## src/rtl/letc_core_stage_m.sv

```systemverilog
// rtl/letc_core_stage_m.sv - memory stage: data-bus load/store sequencing and writeback register

package riscv_pkg;
    typedef logic [31:0] word_t;
    typedef logic [4:0]  reg_idx_t;
endpackage

package letc_core_pkg;
    import riscv_pkg::*;

    typedef enum logic [1:0] {
        MEM_OP_NOP   = 2'd0,
        MEM_OP_LOAD  = 2'd1,
        MEM_OP_STORE = 2'd2
    } memory_op_e;

    // Access size is a raw 2-bit field so the illegal encoding 2'b11 stays representable.
    localparam logic [1:0] MEM_SIZE_BYTE = 2'b00;
    localparam logic [1:0] MEM_SIZE_HALF = 2'b01;
    localparam logic [1:0] MEM_SIZE_WORD = 2'b10;

    typedef struct packed {
        logic       valid;
        reg_idx_t   rd_idx;
        logic       rd_we;
        word_t      alu_result;
        word_t      rs2_rdata;
        memory_op_e memory_op;
        logic [1:0] memory_size;
        logic       memory_signed;
    } e_to_m_s;

    typedef struct packed {
        logic     valid;
        reg_idx_t rd_idx;
        logic     rd_we;
        word_t    alu_result;
        word_t    memory_rdata;
    } m_to_w_s;
endpackage

module letc_core_stage_m
    import riscv_pkg::*;
    import letc_core_pkg::*;
(
    input  logic       i_clk,
    input  logic       i_rst_n,
    input  e_to_m_s    i_e_to_m,
    input  logic       i_stall,
    input  logic       i_flush,
    output m_to_w_s    o_m_to_w,
    output logic       o_busy,
    output logic       o_mem_fault,
    output logic       o_dmem_req_valid,
    input  logic       i_dmem_req_ready,
    output logic [31:0] o_dmem_addr,
    output logic       o_dmem_wen,
    output logic [3:0] o_dmem_wstrb,
    output logic [31:0] o_dmem_wdata,
    input  logic       i_dmem_rsp_valid,
    input  logic [31:0] i_dmem_rdata
);

    typedef enum logic [1:0] {IDLE, REQ, WAIT, DRAIN} state_e;

    state_e  state_q, state_d;
    e_to_m_s txn_q;
    logic    rsp_held_q;
    word_t   rsp_data_q;
    m_to_w_s out_q;
    logic    fault_q;

    logic    accept;
    logic    is_memop;
    logic    misaligned;
    logic    deliver;
    logic    hold_rsp;
    m_to_w_s payload;

    function automatic word_t load_extract(input word_t raw, input logic [1:0] off,
                                           input logic [1:0] size, input logic sgn);
        word_t sh;
        sh = raw >> {off, 3'b000};
        case (size)
            MEM_SIZE_BYTE: return {{24{sgn & sh[7]}}, sh[7:0]};
            MEM_SIZE_HALF: return {{16{sgn & sh[15]}}, sh[15:0]};
            default:       return sh;
        endcase
    endfunction

    function automatic logic [3:0] lane_strobe(input logic [1:0] size, input logic [1:0] off);
        case (size)
            MEM_SIZE_BYTE: return 4'b0001 << off;
            MEM_SIZE_HALF: return 4'b0011 << {off[1], 1'b0};
            default:       return 4'b1111;
        endcase
    endfunction

    function automatic word_t lane_data(input logic [1:0] size, input word_t rs2);
        case (size)
            MEM_SIZE_BYTE: return {4{rs2[7:0]}};
            MEM_SIZE_HALF: return {2{rs2[15:0]}};
            default:       return rs2;
        endcase
    endfunction

    assign accept   = (state_q == IDLE) && i_e_to_m.valid && !i_stall && !i_flush;
    assign is_memop = (i_e_to_m.memory_op != MEM_OP_NOP);
    assign misaligned = ((i_e_to_m.memory_size == MEM_SIZE_HALF) && i_e_to_m.alu_result[0])
                     || ((i_e_to_m.memory_size == MEM_SIZE_WORD) && (i_e_to_m.alu_result[1:0] != 2'b00))
                     || (i_e_to_m.memory_size == 2'b11);

    // Next state, writeback payload, and whether a stalled response must be parked.
    always_comb begin
        state_d  = state_q;
        deliver  = 1'b0;
        hold_rsp = 1'b0;
        payload  = '0;
        if (state_q == IDLE) begin
            payload.valid      = 1'b1;
            payload.rd_idx     = i_e_to_m.rd_idx;
            payload.rd_we      = i_e_to_m.rd_we;
            payload.alu_result = i_e_to_m.alu_result;
        end else begin
            payload.valid      = txn_q.valid;
            payload.rd_idx     = txn_q.rd_idx;
            payload.rd_we      = txn_q.rd_we;
            payload.alu_result = txn_q.alu_result;
            if (txn_q.memory_op == MEM_OP_LOAD) begin
                payload.memory_rdata = load_extract(rsp_held_q ? rsp_data_q : i_dmem_rdata,
                                                    txn_q.alu_result[1:0], txn_q.memory_size,
                                                    txn_q.memory_signed);
            end
        end
        case (state_q)
            IDLE: begin
                if (accept) begin
                    if (!is_memop) begin
                        deliver = 1'b1;
                    end else if (!misaligned) begin
                        state_d = REQ;
                    end
                end
            end
            REQ: begin
                if (i_flush) begin
                    state_d = i_dmem_req_ready ? DRAIN : IDLE;
                end else if (i_dmem_req_ready) begin
                    state_d = WAIT;
                end
            end
            WAIT: begin
                if (i_flush) begin
                    // A response already in hand (or arriving now) means nothing is left to drain.
                    state_d = (rsp_held_q || i_dmem_rsp_valid) ? IDLE : DRAIN;
                end else if (rsp_held_q || i_dmem_rsp_valid) begin
                    if (!i_stall) begin
                        deliver = 1'b1;
                        state_d = IDLE;
                    end else if (!rsp_held_q) begin
                        hold_rsp = 1'b1;
                    end
                end
            end
            DRAIN: begin
                if (i_dmem_rsp_valid) begin
                    state_d = IDLE;
                end
            end
            default: state_d = IDLE;
        endcase
    end

    // State register and captured transaction.
    always_ff @(posedge i_clk or negedge i_rst_n) begin
        if (!i_rst_n) begin
            state_q <= IDLE;
            txn_q   <= '0;
            fault_q <= 1'b0;
        end else begin
            state_q <= state_d;
            fault_q <= accept && is_memop && misaligned;
            if (accept) begin
                txn_q <= i_e_to_m;
            end
        end
    end

    // Parks a load response that arrives while writeback is stalled.
    always_ff @(posedge i_clk or negedge i_rst_n) begin
        if (!i_rst_n) begin
            rsp_held_q <= 1'b0;
            rsp_data_q <= '0;
        end else if (hold_rsp) begin
            rsp_held_q <= 1'b1;
            rsp_data_q <= i_dmem_rdata;
        end else if (state_d != WAIT) begin
            rsp_held_q <= 1'b0;
        end
    end

    // Writeback register: holds under stall, flush clears valid.
    always_ff @(posedge i_clk or negedge i_rst_n) begin
        if (!i_rst_n) begin
            out_q <= '0;
        end else if (deliver) begin
            out_q <= payload;
        end else if (i_flush || !i_stall) begin
            out_q.valid <= 1'b0;
        end
    end

    assign o_m_to_w         = out_q;
    assign o_busy           = (state_q != IDLE);
    assign o_mem_fault      = fault_q;
    assign o_dmem_req_valid = (state_q == REQ);
    assign o_dmem_addr      = o_dmem_req_valid ? {txn_q.alu_result[31:2], 2'b00} : 32'h0;
    assign o_dmem_wen       = o_dmem_req_valid && (txn_q.memory_op == MEM_OP_STORE);
    assign o_dmem_wstrb     = o_dmem_req_valid ? lane_strobe(txn_q.memory_size, txn_q.alu_result[1:0]) : 4'b0000;
    assign o_dmem_wdata     = o_dmem_req_valid ? lane_data(txn_q.memory_size, txn_q.rs2_rdata) : 32'h0;

endmodule
```

## config.mk

```make
export PLATFORM = ihp-sg13g2
export DESIGN_NAME = letc_core_stage_m
export DESIGN_NICKNAME = d
export VERILOG_FILES = /design/src/rtl/letc_core_stage_m.sv
export SDC_FILE = /design/constraint.sdc
export NUM_CORES = 1
export LEC_CHECK = 0
export ABC_AREA = 1
export BUFFER_PORTS_ARGS = -buffer_cell sg13g2_buf_2
export CORE_AREA = 22 22 210 213
export DETAILED_ROUTE_END_ITERATION = 7
export DIE_AREA = 0 0 232 235
export HOLD_SLACK_MARGIN = 0.06
export PLACE_DENSITY = 0.79
export SKIP_LAST_GASP = 1
export SYNTH_ARGS = -nofsm -noshare
export SYNTH_HDL_FRONTEND = slang
export SYNTH_SLANG_ARGS = --single-unit
```

## constraint.sdc

```tcl
create_clock -name i_clk -period 1.16 [get_ports i_clk]
set_clock_uncertainty 0.1 [all_clocks]
set_input_delay 0 -clock i_clk [delete_from_list [all_inputs] [get_ports i_clk]]
set_output_delay 0 -clock i_clk [all_outputs]
set_load 0.01 [all_outputs]
```

# Word-level counts from Yosys, hierarchy flattened
# Index checks and enable logic that the tools add are counted.
# classes
n_eq_ne	10
shift	3
mux	37
bitwise	2
reduce_logical	21
# op_table
op	count
2-to-1 mux 32 bit	5
one-hot mux 32 bit (2 select lines)	2
2-to-1 mux 39 bit	1
>> shifter 32 x 5 -> 32 bit	1
2-to-1 mux 2 bit	11
2-to-1 mux 1 bit	14
== test 2 bit (second input constant)	5
nonzero test 2 bit	5
== test 2 x 1 -> 1 bit (second input constant)	4
logical AND 1 bit	8
one-hot mux 2 bit (4 select lines)	1
one-hot mux 4 bit (2 select lines)	1
zero test 2 bit	2
logical OR 1 bit	4
2-to-1 mux 4 bit	1
<< shifter 1 x 2 -> 4 bit (first input constant)	1
<< shifter 2 x 2 -> 4 bit (first input constant)	1
AND 1 bit	2
zero test 1 bit	2
inequality test 2 bit (second input constant)	1
one-hot mux 1 bit (2 select lines)	1
# totals
regBits	183
inputBits	114
out_inout_bits	143
wordCells	90

# Longest topological paths before layout
# Gate-level depths: netlist of the first run.
# logic_depth
ltp_word	11
mapped_depth	12

# Worst setup path after synthesis of the first run
# OpenSTA, ideal clock, no wires.
# synth_path
path_kind	reg-to-reg
startpoint	register state_q[0]
endpoint	register out_q (netlist bit o_m_to_w[15])
setup_time_ns	0.128
arrival_ns	0.953
setup_slack_ns	-0.021
path_stages_with_launch	11
synth_period_minus_slack_ns	1.181
path_cell_list	dfrbpq_1 > nor2_2 > buf_4 > nand4_1 > nand2_1 > buf_8 > inv_8 > nor2_2 > buf_8 > nand2_2 > o21ai_1
# synth_between
elab_chain_cells	6
elab_cells_between_ends	8
classes_between	1 x eq/ne; 3 x mux; 4 x reduce/logical
# synth_lines
item	line	source
start, declared	66	state_e state_q, state_d;
start signal, assigned	181	state_q <= state_d;
zero test 2 bit	107, 119, 135	
logical AND 1 bit (3 in series)	107	assign accept = (state_q == IDLE) && i_e_to_m.valid && !i_stall && !i_flush;
2-to-1 mux 1 bit	137	if (accept) begin
one-hot mux 1 bit (2 select lines)	135	case (state_q)
end signal, assigned	207	out_q <= payload;
end, declared	70	m_to_w_s out_q;
# Several ways; a longest one is shown, not always the timed one.
# A chain may end at the register's enable or synchronous reset.

# Final worst setup path of the first run
# layout_path
startpoint	register state_q[0]
endpoint	output o_dmem_addr[30]
# layout_between
elab_chain_cells	2
# layout_lines
item	line	source
== test 2 x 1 -> 1 bit	216	assign o_dmem_req_valid = (state_q == REQ);
2-to-1 mux 32 bit	217	assign o_dmem_addr = o_dmem_req_valid ? {txn_q.alu_result[31:2], 2'b00} : 32'h0;
end, declared	56	output logic [31:0] o_dmem_addr,
# Every way passes these cells.

==> summary.txt, run 1 <==
Comb pwr share - 0.346
multiplexer share of the synthesized area - 0.03840
largest family of logic cells by synthesized area - simple AND/OR/NAND/NOR gates
Pwr Density - 1173 nW/um^2
most frequent CP cell - buf_8
Filler cells - 1,374
min-delay src - i_flush
Initial Utilization - 0.4796
Seq pwr share - 0.450
fmax - 751.3 MHz
Placed Instances - 1,520
Max clock buf depth - 3
Num CTS Buffers - 49
Tot GR Track Use - 0.1200
antenna cells - 0
largest net degree at the start of global routing - 17
# Taps - 0
r2r worst-path depth - 8
total wire length - 53,190 um
site row count - 50
Post-Place Worst Slack - -82.83 ps
startpoint types - register
Die H - 235 um
post-route cell area - 26,070 um^2
RSZ-0062 raised after global routing - yes
via count - 10,564
final worst setup slack - -171.0 ps
CP bufs+invs - 6
clock share of power - 0.204
synth top area cells - dfrbpq_1 53%, nand2_1 11%, o21ai_1 8.1%
TritonCTS clock tree - done
Final Hold Fails - 0
number of global-route vias before repair - 10,239
Worst EP arrival - 1230 ps
failing checks - max-fanout violations, negative setup slack
post-synthesis simple-gate area fraction - 0.2194
reg-to-reg setup timing slack - -160 ps
Top delay family on crit path - buffers and inverters
max cap viols - 0
xor and xnor fraction of the mapped netlist area - 0
Port Buf Inserts - 254
Clock Tree Root - buf_8
final layout net count - 1,832
fraction of layout cells with a size suffix above 1 - 0.3443
clk sinks - 183
Wirelength per Cell - 30.83 um
Detail Route Antenna Nets - 0
drc violations - 0
hold buffer count at CTS - 117
Sw Share - 0.2934
Worst path max stage delay - 200 ps
Slowest-stage cell, CP - dfrbpq_2
Critical Path, Cell by Cell - buf_8 > inv_2 > nor2_2 > inv_4 > buf_8 > buf_16 > nor2b_1 > buf_2
Int Pwr - 21.60 mW
core area - 35,470 um^2
first-pass GRT wire length - 75,340 um
Syn-to-layout area delta - 53.25%
# setup viols final - 217
Post-synth top cells - 258 x nand2_1, 183 x dfrbpq_1, 152 x o21ai_1
Lkg Pwr - 889.6 nW
WP data required - 1060 ps
HPWL Detailed - 35,070 um
status - complete, but fails checks
sequential cell area fraction in the yosys report - 0.5270
Clock Latency Late Sink - 370 ps
Max transition margin - 0.9048
width of the die - 232 um
non-filler cells, final - 1,725
Max VDD drop - 0.02206 V
gp weighted congestion - 0.5900
die footprint - 54,520 um^2
Final period util - 1.147
routed vias/inst - 6.124
FF-to-FF End - o_m_to_w[34]
gate count after technology mapping - 1,116
Yosys cell types - 28
Synth top area share - 0.5270
Synth area leader - dfrbpq_1
I/O pin cnt - 257
Worst Tran Pin Value - 238.8 ps
Synth Register Bits - 183
type of the worst setup path - register to output port
Crit Path Max Fanout - 8
Avg Synthesized Cell Area - 15.24 um^2
HP Class - primary input to register
max-fanout violation count - 1
CTS clock-pin slew for the worst setup and hold paths - 30 ps
initial antenna violation count - 0
endpoint class of the critical path - output port
total congestion overflow - 0
Net Sw Power - 8.971 mW
netlist area before placement - 17,010 um^2
most frequent cell after synthesis - nand2_1
Min-Delay Endpoint - o_mem_fault
DRT iter0 DRCs - 958
Main synth FF type - dfrbpq_1
hold path depth - 7
compound-cell area share of the yosys netlist - 0.1336
RR Startpoint - state_q[0]
pins over their slew limit - 0
H-Tree Depth - 5
Pre-antenna DRT Iters - 5
DP Area - 21,120 um^2
synthesis warning total - 1
Min Clock Period, post-route - 1331 ps
## state kept, by name, indices dropped and copies added (netlist names)
| signal | cells |
|---|---|
| rsp_held_q | 1 |
| o_m_to_w | 71 |
| o_mem_fault | 1 |
| rsp_data_q | 32 |
| state_q | 2 |
| txn_q | 76 |
## final cells by class
| class | instances | area (um^2) | area share |
|---|---|---|---|
| flip-flops and latches | 183 | 8976 | 0.3443 |
| repair buffers | 623 | 7831 | 0.3004 |
| multi-input cells | 753 | 7054 | 0.2706 |
| clock buffers | 49 | 1504 | 0.05769 |
| inverters | 106 | 642.3 | 0.02464 |
| clock inverters | 9 | 48.99 | 0.001879 |
| tie cells | 2 | 14.52 | 0.0005568 |
## placed cells by master, fill, tap and decap left out, types with 2 or more instances in the layout
master and count:
a21oi_1 69, a21oi_2 15, a221oi_1 8, buf_1 106, buf_16 30, buf_2 303, buf_4 21, buf_8 95
dfrbpq_1 177, dfrbpq_2 6, dlygate4sd3_1 117, inv_1 105, inv_2 3, inv_4 4, inv_8 3, mux2_1 36
nand2_1 231, nand2_2 44, nand2b_1 16, nand3_1 43, nand3b_1 4, nor2_1 50, nor2_2 41, nor2b_1 10
nor2b_2 28, nor3_1 2, o21ai_1 152, tielo 2
## worst max path at each step
stage | startpoint | to | slack, ps | depth (start not counted)
floorplan | state_q[1] | o_m_to_w[0] | -6 | 10
global placement | rsp_held_q | o_m_to_w[24] | -60 | 9
detailed placement | txn_q[37] | o_m_to_w[27] | -80 | 9
CTS | state_q[0] | o_dmem_addr[7] | -140 | 8
global route | state_q[0] | o_m_to_w[34] | -250 | 8
finish | state_q[0] | o_dmem_addr[30] | -170 | 8
## worst reg2reg max path: stages, from the launching register on
cell and delay, ps:
dfrbpq_2 190, buf_2 90, nor2_2 70, buf_2 120, buf_8 90, buf_1 160
nand2_1 130, o21ai_1 110, a21oi_1 130
## metal layers
metal / global-route usage / wire [um] / vias to the layer above
Metal5: 0 / 41 / -
Metal4: 0.008540 / 3947 / 7
Metal3: 0.1655 / 20500 / 598
Metal2: 0.3267 / 28700 / 4993
Metal1: - / - / 4966
## power groups by stage
stage	combinational, mW	sequential [mW]	clock (mW)
finish	10.6	13.8	6.23
global route	11.4	14.0	6.52
CTS	9.54	13.6	6.19
detailed placement	8.24	13.6	0
global placement	7.95	13.6	0
floorplan	4.47	13.4	0
## cell families (layout without fill, tap and decap cells)
| kind of cell | count (synthesis) | in the layout |
|---|---|---|
| muxes | 36 | 36 |
| AOI/OAI and AO/OA | 245 | 245 |
| and+or+nand+nor | 472 | 472 |
| DFF | 183 | 183 |
| other | 1 | 2 |
| buffers and inverters | 179 | 787 |
## through the flow
step                  util  setup TNS (ps)  power (mW)  hold WS [ps]
floorplan                -          -54.67       17.88        -2.992
global placement    0.5953          -971.9       21.51         83.19
detailed placement  0.5953           -2952       21.84         83.19
CTS                 0.7191          -13460       29.31        -16.33
global route        0.7350          -34560       31.83         1.408
finish              0.7350          -19760       30.57         9.660
## timing repair
| item | CTS | global route |
|---|---|---|
| resized for setup | 128 | 97 |
| pin swaps | 17 | 30 |
| endpoints found under the hold margin | 204 | 3 |
| endpoints found under the setup margin | 155 | 242 |
| setup buffers | 25 | 9 |
Power figures use the tool's default switching activity.
==> inputs of run 2 (changes only) <==
--- a/config.mk
+++ b/config.mk
@@ -12,6 +12,7 @@
 export DIE_AREA = 0 0 232 235
 export HOLD_SLACK_MARGIN = 0.06
 export PLACE_DENSITY = 0.79
+export RECOVER_POWER = 100
 export SKIP_LAST_GASP = 1
 export SYNTH_ARGS = -nofsm -noshare
 export SYNTH_HDL_FRONTEND = slang
==> run 2 against run 1 <==
Effect of this change:
- the run still ends with max-fanout violations, negative setup slack unresolved
- die area unchanged
- sequential power about the same
- sequential cell count unchanged
- register-to-register slack got worse by 20 ps
- setup slack got worse by 5.2 ps
- design area decreased by 1.0%
- global-route usage unchanged
- routed wire length decreased by 0.16%
- first-iteration DRC count increased by 2.2%
==> summary.txt, run 2 (synthesis gave the netlist of run 1 again) <==
status - complete, but fails checks (unchanged)
failing checks - max-fanout violations, negative setup slack (unchanged)
final worst setup slack - -176.3 ps (was -171.0 ps)
RR Startpoint - state_q[0] (unchanged)
I/O pin cnt - 257 (unchanged)
Max clock buf depth - 3 (unchanged)
routed vias/inst - 6.093 (was 6.124)
clock share of power - 0.205 (was 0.204)
max-fanout violation count - 1 (unchanged)
Pre-antenna DRT Iters - 5 (unchanged)
Wirelength per Cell - 30.79 um (was 30.83 um)
number of global-route vias before repair - 10,239 (unchanged)
fraction of layout cells with a size suffix above 1 - 0.2974 (was 0.3443)
# setup viols final - 241 (was 217)
WP data required - 1300 ps (was 1060 ps)
Syn-to-layout area delta - 51.66% (was 53.25%)
hold buffer count at CTS - 117 (unchanged)
post-layout util - 0.7274 (was 0.7350)
most frequent cells in the layout - 231 x nand2_1, 229 x buf_2, 187 x buf_1, 177 x dfrbpq_1, 152 x o21ai_1 (was 303 x buf_2, 231 x nand2_1, 177 x dfrbpq_1, 152 x o21ai_1, 117 x dlygate4sd3_1)
endpoint class of the critical path - register (was output port)
Comb pwr share - 0.342 (was 0.346)
Net Sw Power - 8.949 mW (was 8.971 mW)
HP Class - primary input to register (unchanged)
first-pass GRT wire length - 75,340 um (unchanged)
Num CTS Buffers - 49 (unchanged)
Seq pwr share - 0.453 (was 0.450)
Clock Latency Late Sink - 370 ps (about the same)
via count - 10,510 (was 10,564)
H-Tree Depth - 5 (unchanged)
Min-Delay Endpoint - o_mem_fault (unchanged)
Die H - 235 um (unchanged)
commonest non-fill, non-tap cell in the layout - nand2_1 (was buf_2)
Int Pwr - 21.37 mW (was 21.60 mW)
type of the worst setup path - register to register (was register to output port)
drc violations - 0 (unchanged)
max reg flops - 76 (unchanged)
Hold Slack - 14.03 ps (was 9.660 ps)
RSZ-0062 raised after global routing - yes (unchanged)
hold path depth - 7 (unchanged)
CTS clock-pin slew for the worst setup and hold paths - 30 ps (about the same)
Initial Utilization - 0.4796 (unchanged)
startpoint types - register (unchanged)
core area - 35,470 um^2 (unchanged)
largest net degree at the start of global routing - 17 (unchanged)
max cap viols - 0 (unchanged)
initial antenna violation count - 0 (unchanged)
Worst EP arrival - 1480 ps (was 1230 ps)
Pwr Density - 1175 nW/um^2 (was 1173 nW/um^2)
Min Clock Period, post-route - 1336 ps (was 1331 ps)
die footprint - 54,520 um^2 (unchanged)
Filler cells - 1,438 (was 1,374)
clk sinks - 183 (unchanged)
Lkg Pwr - 889.8 nW (was 889.6 nW)
Crit Path Max Fanout - 7 (was 8)
gp weighted congestion - 0.5900 (unchanged)
total congestion overflow - 0 (unchanged)
Detail Route Antenna Nets - 0 (unchanged)
Sw Share - 0.2951 (was 0.2934)
Biggest register - txn_q (unchanged)
HPWL Detailed - 35,070 um (unchanged)
Worst Tran Pin Value - 257.7 ps (was 238.8 ps)
pins over their slew limit - 0 (unchanged)
total wire length - 53,110 um (was 53,190 um)
DRT iter0 DRCs - 979 (was 958)
FF-to-FF End - o_m_to_w[34] (unchanged)
antenna cells - 0 (unchanged)
Max VDD drop - 0.02201 V (was 0.02206 V)
site row count - 50 (unchanged)
final layout net count - 1,832 (unchanged)
Clock Tree Root - buf_8 (unchanged)
Tot GR Track Use - 0.1200 (unchanged)
fmax - 748.4 MHz (was 751.3 MHz)
Port Buf Inserts - 254 (unchanged)
reg-to-reg setup timing slack - -180 ps (was -160 ps)
r2r worst-path depth - 8 (unchanged)
Max transition margin - 0.8972 (was 0.9048)
# Taps - 0 (unchanged)
Final Hold Fails - 0 (unchanged)
min-delay src - i_flush (unchanged)
width of the die - 232 um (unchanged)
Final period util - 1.152 (was 1.147)
TritonCTS clock tree - done (unchanged)
==> run 2: cell types whose count changed in the layout (fill, tap and decap cells not counted) <==
cell | previous run | this run
buf_8 | 95 | 89
buf_16 | 30 | 29
buf_1 | 106 | 187
buf_2 | 303 | 229
==> run 2: layer usage <==
layer	part of all wire	wire length, um	global-route usage
Metal2	0.54	28650	0.3267
Metal5	0	0	0
Metal3	0.39	20520	0.1655
Metal4	0.074	3930	0.008540
==> run 2: critical path, cell delays in order (launching register included) <==
cell	delay [ps]
dfrbpq_2	190
buf_2	90
nor2_2	70
buf_2	110
buf_8	90
buf_1	160
nand2_1	140
o21ai_1	120
a21oi_1	120
==> run 2: final cells by class <==
cell class	instances	area, um^2	area share
repair buffers	623	7561	0.2930
multi-input cells	753	7054	0.2734
flip-flops and latches	183	8976	0.3479
inverters	106	642.3	0.02489
clock inverters	9	48.99	0.001899
clock buffers	49	1504	0.05830
tie cells	2	14.52	0.0005626
==> run 2: timing repair <==
item,in CTS,in global routing
pin swaps,17,30
setup buffers,25,9
resized for setup,128,97
hold endpoints to repair,204,3
endpoints found under the setup margin,155,242
==> run 2: stage by stage <==
step | cells | setup WS [ps] | area [um^2] | power [mW] | setup TNS [ps]
2_1_floorplan | 1117 | -6.147 | 17030 | 17.88 | -54.67
3_3_place_gp | 1520 | -59.09 | 21120 | 21.51 | -971.9
3_5_place_dp | 1520 | -82.83 | 21120 | 21.84 | -2952
4_1_cts | 1719 | -137.7 | 25510 | 29.31 | -13460
5_1_grt | 1725 | -248.8 | 25800 | 31.59 | -40770
6_report | 1725 | -176.3 | 25800 | 30.32 | -19430
==> run 2: worst max-delay path by stage <==
stage | from | to | slack [ps] | depth (start not counted)
6_report | state_q[0] | o_m_to_w[34] | -180 | 8
5_1_grt | state_q[0] | o_m_to_w[34] | -250 | 8
4_1_cts | state_q[0] | o_dmem_addr[7] | -140 | 8
3_5_place_dp | txn_q[37] | o_m_to_w[27] | -80 | 9
3_3_place_gp | rsp_held_q | o_m_to_w[24] | -60 | 9
2_1_floorplan | state_q[1] | o_m_to_w[0] | -6 | 10
==> run 2: power groups by stage <==
stage / combinational, mW / clock [mW] / sequential [mW]
3_3_place_gp: 7.95 / 0 / 13.6
5_1_grt: 11.1 / 6.52 / 13.9
2_1_floorplan: 4.47 / 0 / 13.4
3_5_place_dp: 8.24 / 0 / 13.6
4_1_cts: 9.54 / 6.19 / 13.6
6_report: 10.4 / 6.23 / 13.7
